File: config.mk
export PLATFORM = ihp-sg13g2
export DESIGN_NAME = gshare_pht_flat
export DESIGN_NICKNAME = d
export VERILOG_FILES = /design/src/rtl/gshare_pht_pkg.sv /design/src/rtl/gshare_pht_if.sv /design/src/rtl/gshare_pht_sat_ctr2.sv /design/src/rtl/gshare_pht.sv /design/src/flat_wrapper.sv
export SDC_FILE = /design/constraint.sdc
export NUM_CORES = 2
export LEC_CHECK = 0
export BUFFER_PORTS_ARGS = -buffer_cell sg13g2_buf_4
export CAP_MARGIN = 20
export CORE_ASPECT_RATIO = 1.2
export CORE_MARGIN = 17
export CORE_UTILIZATION = 25
export DETAILED_ROUTE_END_ITERATION = 7
export GPL_TIMING_DRIVEN = 0
export PLACE_DENSITY = 0.45
export SLEW_MARGIN = 10
export SYNTH_ARGS = -nofsm -noshare
export SYNTH_HDL_FRONTEND = slang
export SYNTH_SLANG_ARGS = --single-unit
File: constraint.sdc
create_clock -name clk -period 4.55 [get_ports clk]
set_input_delay 0.455 -clock clk [delete_from_list [all_inputs] [get_ports clk]]
set_output_delay 0.455 -clock clk [all_outputs]
set_load 0.02 [all_outputs]
File: src/rtl/gshare_pht_pkg.sv
// Shared types and sizing for the gshare pattern history table.
// Counters use the classic 2-bit saturating scheme; bit 1 is the predicted direction.
package gshare_pht_pkg;

    localparam int GHR_W       = 10;
    localparam int PHT_ENTRIES = 2 ** GHR_W;

    typedef enum logic [1:0] {
        CTR_SNT = 2'b00,
        CTR_WNT = 2'b01,
        CTR_WT  = 2'b10,
        CTR_ST  = 2'b11
    } pht_ctr_t;

    typedef enum logic {
        INIT  = 1'b0,
        READY = 1'b1
    } pht_state_t;

endpackage

File: src/rtl/gshare_pht_if.sv
// Prediction and training bus between the fetch/resolve stages and the gshare table.
interface gshare_pht_if #(
    parameter int GHR_W = gshare_pht_pkg::GHR_W
);
    logic             pred_valid_in;
    logic [31:0]      pred_pc;
    logic [GHR_W-1:0] history;
    logic             pred_valid_out;
    logic             pred_taken;
    logic [GHR_W-1:0] pred_index;
    logic             ready;
    logic             upd_valid;
    logic [GHR_W-1:0] upd_index;
    logic             upd_taken;

    modport master (
        output pred_valid_in, pred_pc, history, upd_valid, upd_index, upd_taken,
        input  pred_valid_out, pred_taken, pred_index, ready
    );

    modport slave (
        input  pred_valid_in, pred_pc, history, upd_valid, upd_index, upd_taken,
        output pred_valid_out, pred_taken, pred_index, ready
    );
endinterface

File: src/rtl/gshare_pht_sat_ctr2.sv
// Next-state function of a 2-bit saturating branch counter.
module sat_ctr2
    import gshare_pht_pkg::*;
(
    input  pht_ctr_t ctr,
    input  logic     taken,
    output pht_ctr_t next_ctr
);

    always_comb begin
        next_ctr = ctr;
        case (ctr)
            CTR_SNT: next_ctr = taken ? CTR_WNT : CTR_SNT;
            CTR_WNT: next_ctr = taken ? CTR_WT  : CTR_SNT;
            CTR_WT:  next_ctr = taken ? CTR_ST  : CTR_WNT;
            CTR_ST:  next_ctr = taken ? CTR_ST  : CTR_WT;
        endcase
    end

endmodule

File: src/rtl/gshare_pht.sv
// Gshare direction predictor: PC/history-hashed table of 2-bit counters with
// a one-cycle prediction pipe, a single-cycle training RMW and a power-up init sweep.
module gshare_pht #(
    parameter int GHR_W       = gshare_pht_pkg::GHR_W,
    parameter int PHT_ENTRIES = gshare_pht_pkg::PHT_ENTRIES
) (
    input logic         clk,
    input logic         reset,
    gshare_pht_if.slave bus
);
    import gshare_pht_pkg::*;

    localparam logic [GHR_W-1:0] LAST_PTR = GHR_W'(PHT_ENTRIES - 1);

    pht_state_t       state;
    pht_state_t       state_next;
    logic             in_init;
    logic             ready_int;
    logic [GHR_W-1:0] sweep_ptr;

    pht_ctr_t         pht [PHT_ENTRIES];

    logic [GHR_W-1:0] pred_idx;
    pht_ctr_t         rd_ctr;
    pht_ctr_t         pred_ctr;
    pht_ctr_t         upd_ctr;
    pht_ctr_t         upd_next;
    logic             upd_en;
    logic             pred_en;

    logic             pred_valid_q;
    logic             pred_taken_q;
    logic [GHR_W-1:0] pred_index_q;

    always_ff @(posedge clk) begin
        if (reset) begin
            state <= INIT;
        end else begin
            state <= state_next;
        end
    end

    always_comb begin
        state_next = state;
        case (state)
            INIT:  if (sweep_ptr == LAST_PTR) state_next = READY;
            READY: state_next = READY;
        endcase
    end

    always_comb begin
        in_init   = 1'b0;
        ready_int = 1'b0;
        case (state)
            INIT:  in_init   = 1'b1;
            READY: ready_int = 1'b1;
        endcase
    end

    always_ff @(posedge clk) begin
        if (reset) begin
            sweep_ptr <= '0;
        end else if (in_init) begin
            sweep_ptr <= sweep_ptr + 1'b1;
        end
    end

    assign pred_idx = bus.pred_pc[GHR_W+1:2] ^ bus.history;
    assign upd_en   = !in_init && bus.upd_valid;
    assign pred_en  = !in_init && bus.pred_valid_in;
    assign upd_ctr  = pht[bus.upd_index];
    assign rd_ctr   = pht[pred_idx];

    sat_ctr2 u_sat_ctr2 (
        .ctr      (upd_ctr),
        .taken    (bus.upd_taken),
        .next_ctr (upd_next)
    );

    // A training write landing on the entry being predicted is forwarded so the
    // prediction sees the counter as it will be after this edge.
    assign pred_ctr = (upd_en && (bus.upd_index == pred_idx)) ? upd_next : rd_ctr;

    always_ff @(posedge clk) begin
        if (in_init) begin
            pht[sweep_ptr] <= CTR_WNT;
        end else if (upd_en) begin
            pht[bus.upd_index] <= upd_next;
        end
    end

    always_ff @(posedge clk) begin
        if (reset) begin
            pred_valid_q <= 1'b0;
            pred_taken_q <= 1'b0;
            pred_index_q <= '0;
        end else begin
            pred_valid_q <= pred_en;
            if (pred_en) begin
                pred_taken_q <= (pred_ctr >= CTR_WT);
                pred_index_q <= pred_idx;
            end
        end
    end

    assign bus.pred_valid_out = pred_valid_q;
    assign bus.pred_taken     = pred_taken_q;
    assign bus.pred_index     = pred_index_q;
    assign bus.ready          = ready_int;

endmodule

File: src/flat_wrapper.sv
// flat-port wrapper written by rule: the top's interface ports become plain ports
module gshare_pht_flat import gshare_pht_pkg::*;
#(
    parameter int GHR_W       = gshare_pht_pkg::GHR_W,
    parameter int PHT_ENTRIES = gshare_pht_pkg::PHT_ENTRIES
)
  (clk, reset, bus_pred_valid_in, bus_pred_pc, bus_history, bus_upd_valid, bus_upd_index, bus_upd_taken, bus_pred_valid_out, bus_pred_taken, bus_pred_index, bus_ready);
  gshare_pht_if #(.GHR_W(GHR_W)) bus_i ();
  input logic clk;
  input logic reset;
  input wire logic [$bits(bus_i.pred_valid_in)-1:0] bus_pred_valid_in;
  input wire logic [$bits(bus_i.pred_pc)-1:0] bus_pred_pc;
  input wire logic [$bits(bus_i.history)-1:0] bus_history;
  input wire logic [$bits(bus_i.upd_valid)-1:0] bus_upd_valid;
  input wire logic [$bits(bus_i.upd_index)-1:0] bus_upd_index;
  input wire logic [$bits(bus_i.upd_taken)-1:0] bus_upd_taken;
  output wire logic [$bits(bus_i.pred_valid_out)-1:0] bus_pred_valid_out;
  output wire logic [$bits(bus_i.pred_taken)-1:0] bus_pred_taken;
  output wire logic [$bits(bus_i.pred_index)-1:0] bus_pred_index;
  output wire logic [$bits(bus_i.ready)-1:0] bus_ready;
  assign bus_i.pred_valid_in = bus_pred_valid_in;
  assign bus_i.pred_pc = bus_pred_pc;
  assign bus_i.history = bus_history;
  assign bus_i.upd_valid = bus_upd_valid;
  assign bus_i.upd_index = bus_upd_index;
  assign bus_i.upd_taken = bus_upd_taken;
  assign bus_pred_valid_out = bus_i.pred_valid_out;
  assign bus_pred_taken = bus_i.pred_taken;
  assign bus_pred_index = bus_i.pred_index;
  assign bus_ready = bus_i.ready;
  gshare_pht #(.GHR_W(GHR_W), .PHT_ENTRIES(PHT_ENTRIES)) u_core (.clk(clk), .reset(reset), .bus(bus_i));
endmodule
# After elaboration in Yosys (flattened, before gate mapping)
# Memories as Yosys holds them, arrays and structs flattened.
# Index checks and enable logic that the tools add are counted.
[totals] in_bits=57 elab_cells=36 n_memories=1 register_bits=23 out_inout_bits=13 ramBits=2048
[op_classes] magnitude_cmp=1 mux=16 n_bitwise=2 reduce_logical=5 n_addsub=1 n_eq_ne=5
[mem_list] name="u_core.pht" depth=1024 word_bits=2 read_ports=2 rd_clocked_by_memory_dff=0 write_ports=1 line_no="gshare_pht.sv:21" text="pht_ctr_t pht [PHT_ENTRIES];"
[ops] operator="$add 10x1->10 const B" count=1
[ops] operator="$eq 10x10->1" count=1
[ops] operator="$eq 10x10->1 const B" count=1
[ops] operator="$mux 10" count=1
[ops] operator="$xor 10x10->10" count=1
[ops] operator="$mux 1" count=9
[ops] operator="$mux 2" count=4
[ops] operator="$pmux 2 s4" count=1
[ops] operator="$eq 2x2->1 const B" count=2
[ops] operator="$logic_and 1x1->1" count=3
[ops] operator="$eq 2x1->1 const B" count=1
[ops] operator="$ge 2x2->1 const B" count=1
[ops] operator="$logic_not 2->1" count=1
[ops] operator="$pmux 1 s2" count=1
[ops] operator="$reduce_or 2->1" count=1
[ops] operator="$not 1->1" count=1

# Depth between registers and ports, before layout
[logic_depth] ltp_word=6 mapped_depth=22 ltp_nobuf=12

# Cells and area by module
# A second synthesis with hierarchy kept.
[hier_totals] hier_cells=7882 hier_area_um2=200682.2
[by_module_without_submodules] module="gshare_pht" area_per_inst_um2=200627.7 instances=1 seq_area_each_um2=101455.8 cells_each=7876
[by_module_without_submodules] module="sat_ctr2" area_per_inst_um2=54.4 instances=1 seq_area_each_um2=0.0 cells_each=6

# Worst setup path after synthesis
# No wires, ideal clock.
[synth_path] path_kind="in2reg" from="input port bus_upd_index[2]" to="memory u_core.pht[100][0] (netlist bit)" arrival_ns=2.372 n_path_buf=10 slack_ns=2.056 path_stages=19 cell_sequence="buf_16 > buf_16 > buf_8 > buf_8 > mux4_1 > mux4_1 > a221oi_1 > a22oi_1 > a221oi_1 > buf_2 > nor2_2 > a21oi_2 > o21ai_1 > buf_4 > buf_16 > buf_16 > buf_16 > buf_16 > mux2_1"
[synth_via] elab_chain_len=4
[synth_lines] element="start: declaration" line_no="flat_wrapper.sv:15" text="input wire logic [$bits(bus_i.upd_index)-1:0] bus_upd_index;"
[synth_lines] element="$mem_v2 1024x2"
[synth_lines] element="$eq 2x2->1 (tied with other cells)" line_no="gshare_pht_sat_ctr2.sv:12" text="case (ctr)"
[synth_lines] element="$pmux 2 s4" line_no="gshare_pht_sat_ctr2.sv:12"
[synth_lines] element="$mux 2 (no source line)"
[synth_lines] element="end: declaration" line_no="gshare_pht.sv:21"
# Parallel ways exist; a longest one is shown, timed or not.

# Worst setup path in the final report
[layout_path] from="input port bus_pred_pc[7]" to="register u_core.pred_taken_q, in the netlist u_core.bus.pred_taken"
[layout_via] elab_chain_len=5
[layout_lines] element="start: declaration" line_no="flat_wrapper.sv:12" text="input wire logic [$bits(bus_i.pred_pc)-1:0] bus_pred_pc;"
[layout_lines] element="$xor 10x10->10 *" line_no="gshare_pht.sv:68" text="assign pred_idx = bus.pred_pc[GHR_W+1:2] ^ bus.history;"
[layout_lines] element="parallel branches: the longest is 2 deep, another holds $mem_v2 1024x2"
[layout_lines] element="$mux 2 *" line_no="gshare_pht.sv:82" text="assign pred_ctr = (upd_en && (bus.upd_index == pred_idx)) ? upd_next : rd_ctr;"
[layout_lines] element="$ge 2x2->1 *" line_no="gshare_pht.sv:100" text="pred_taken_q <= (pred_ctr >= CTR_WT);"
[layout_lines] element="end signal: assignment" line_no="gshare_pht.sv:100"
[layout_lines] element="end: declaration" line_no="gshare_pht.sv:32" text="logic pred_taken_q;"
# Mark *: on every way between the ends.
# A chain may end at the register's enable or synchronous reset.

==> summary.txt <==
GRT
  – First-pass GRT wire length: 1,270,000 um
  – Gr usage total: 14.9%
  – Largest net degree at the start of global routing: 9
  – Vias in the first global route: 83,814
  – Initial antenna violation count: 106
  – Grt total ovfl: 0

Floorplanning
  – Tap Cells: 0
  – Die footprint: 880,000 um2
  – Placeable Area: 814,000 um2
  – Num ports: 70
  – Site Rows: 261
  – Initial core utilization: 25.1%
  – Chip Height: 1020 um
  – Die Span X: 859 um

CTS
  – # clock sinks: 2,071
  – Clock slew at reported path FFs: 0.03 ns
  – Number of buffers on the longest clock path: 4
  – Clk Latency, worst-skew pair: 0.49 ns
  – Post-CTS Hold Fix Bufs: 0
  – Root Driver: buf_16
  – CTS Buf Count: 333
  – H-tree levels: 6
  – CTS tree: built

Routing
  – Wire length per cell: 91.0 um
  – Drt drc: 0
  – Metal3 WL: 442,000 um
  – Vias: 91,903
  – Initial DRT Pass Iterations: 5
  – Antenna viol nets, final: 0
  – Final wirelength: 1,060,000 um
  – 1st-iter DRT viols: 13,704
  – DR vias/cell: 7.89
  – Metal2 wire length: 444,000 um
  – Metal4 WL post-DR: 153,000 um

Synthesis
  – Top cell type's share of synthesized area: 49.7%
  – Synth warnings: 1
  – Mapped Avg Cell Area: 24.5 um2
  – Post-synthesis sequential area ratio: 49.7%
  – Post-synth top cells: mux2_1, dfrbpq_1, nand2_1, mux4_1, nor2_1
  – Largest cells by area after synthesis: dfrbpq_1, mux2_1, mux4_1
  – Cells after synthesis: 8,337
  – Top_reg_cell synth: dfrbpq_1
  – Leading area contributor after synthesis: dfrbpq_1
  – Most common cell in the netlist: mux2_1
  – Flop and latch count out of synthesis: 2,071
  – Mapped cell area: 204,000 um2
  – Yosys cell types: 40

STA
  – WHS: 0.314 ns
  – Min Tclk post-route: 4.94 ns
  – Setup WS post-layout: -0.392 ns
  – Unrepaired setup endpoints after global routing: no
  – Slew @ Worst Pin: 1.21 ns
  – Final Skew: 0.0339 ns
  – Fin. Hold Viols: 0
  – Endpoints failing setup: 1,658
  – Final setup TNS: -181.91 ns
  – Pins over their slew limit: 0
  – Peak Freq: 202 MHz
  – Slew HR: 51.6%
  – Fin crit share: 109%
  – Max-fanout violation count: 10

Run
  – Max_cap viols: 0

Finish
  – Net count, final: 11,622
  – Final non-filler cell total: 11,649
  – Share of post-route cells with drive strength above 1: 11.1%
  – Final Util: 30.1%
  – Area Overhead vs Synth: 20.0%

Run status
  – Failing checks: max-fanout violations, negative setup slack
  – Outcome: finished, violations left

Worst setup path
  – Startpoint Class: input port
  – CP endpoint kind: flop
  – Slowest stage cell, crit path: nand2_1
  – Worst path arrival time: 5.25 ns
  – Cell Chain, Critical Path: buf_4, xor2_1, buf_2, buf_1, nand2_1, nor2_1, buf_1, buf_1, a22oi_1, nand3_1, nor4_1, a21o_1, a221oi_1, nand2b_1, a21oi_1, a221oi_1
  – WP data required: 4.86 ns
  – Critical path peak fanout: 8
  – Most used cell, CP: buf_1
  – Crit path kind: input port to flop
  – Crit path largest cell delay: 0.77 ns

Placed design
  – Placed cells: 11,245
  – GPL Wtd Cong: 0.604
  – Post-DP HPWL: 872,000 um
  – Buffers on Ports: 37

Worst hold path
  – Hold WC Path Type: flop to flop

Power
  – VDD IR-drop max: 0.00593 V
  – Static Leak: 37,200 nW
  – Pwr dens: 193 nW/um2
## metal layers
metal / vias to the layer above / GRT usage, % / share of wire (%)
Metal2: 45930 / 31.8 / 42
Metal1: 37322 / - / -
Metal5: - / 0.732 / 1.9
Metal4: 850 / 5.43 / 14
Metal3: 7801 / 22.8 / 42
## logic make-up after synthesis
family	count (synthesis)	share of synthesized area (%)
multiplexers	2926	33.3
other	1	0.00355
AO/OA/AOI/OAI	373	1.89
flip-flops	2071	49.7
AND/OR/NAND/NOR	2018	7.81
buffers and inverters	912	7.03
XOR/XNOR	36	0.256
## path summary, 6_finish.rpt
kind,from,end,slack [ns],cells past startpoint
worst min-delay path,u_core.pht[248][0],u_core.pht[248][0],0.31,1
worst max register to register,u_core.state,u_core.pht[91][1],0.48,15
worst min register to register,u_core.pht[248][0],u_core.pht[248][0],0.31,1
worst max-delay path,bus_pred_pc[7],u_core.bus.pred_taken,-0.39,16
## where the power goes
group          internal, mW  total [mW]  switching [mW]
sequential             24.7        24.8          0.0233
combinational          1.50        4.38            2.87
clock                  11.6        18.1            6.50
## state kept, by name, summed over array words and instances, names as in the netlist
| signal | cells |
|---|---|
| u_core.bus.pred_index | 10 |
| u_core.bus.pred_taken | 1 |
| u_core.bus.pred_valid_out | 1 |
| u_core.pht | 2048 |
| u_core.state | 1 |
| u_core.sweep_ptr | 10 |
## layout by cell type (no fill, tap or decap), types with 44 or more instances in the layout
cell type	instances
nor2_1	424
nor3_1	55
buf_4	143
nand4_1	45
o21ai_1	111
nand2_1	1073
or2_1	44
antennanp	54
a21oi_1	84
buf_8	483
dfrbpq_1	2071
nand2b_1	82
a22oi_1	128
buf_1	829
mux4_1	753
buf_2	214
buf_16	405
tiehi	2071
mux2_1	2173
nand3_1	144
## worst max-delay path, delay by kind of cell
family                    cells  cell delay, ns
AOI/OAI and AO/OA             5            1.30
xor gates and xnor gates      1            0.20
and+or+nand+nor               5            1.27
buffers and inverters         5            1.96
## metrics by stage
stage          setup WS, ns  total power [mW]  instance area (um2)
3_5_place_dp          -3.39              29.2               228000
5_1_grt             0.00321              47.6               245000
3_3_place_gp          -1.01              28.7               220000
4_1_cts             -0.0183              46.8               245000
2_1_floorplan          2.06              26.8               219000
6_report             -0.392              47.2               245000
## final cells by class
| type | instances | area, um2 |
|---|---|---|
| repair buffers | 823 | 9020 |
| clock inverters | 3 | 16.3 |
| plain buffers | 889 | 14400 |
| flip-flops and latches | 2071 | 101000 |
| fillers | 51936 | 568000 |
| tie cells | 2071 | 15000 |
| diodes | 54 | 294 |
| clock buffers | 362 | 16400 |
| multi-input cells | 5353 | 88500 |
| inverters | 23 | 136 |
## repair_timing
item                                   4_1_cts  5_1_grt
endpoints found under the hold margin        0        0
setup buffers                                2        3
gates resized for setup                    172       34
cloned                                       0        0
pin swaps                                   13       13
setup endpoints to repair                 2049      160
Note: power is estimated with default switching activity, not from simulation.
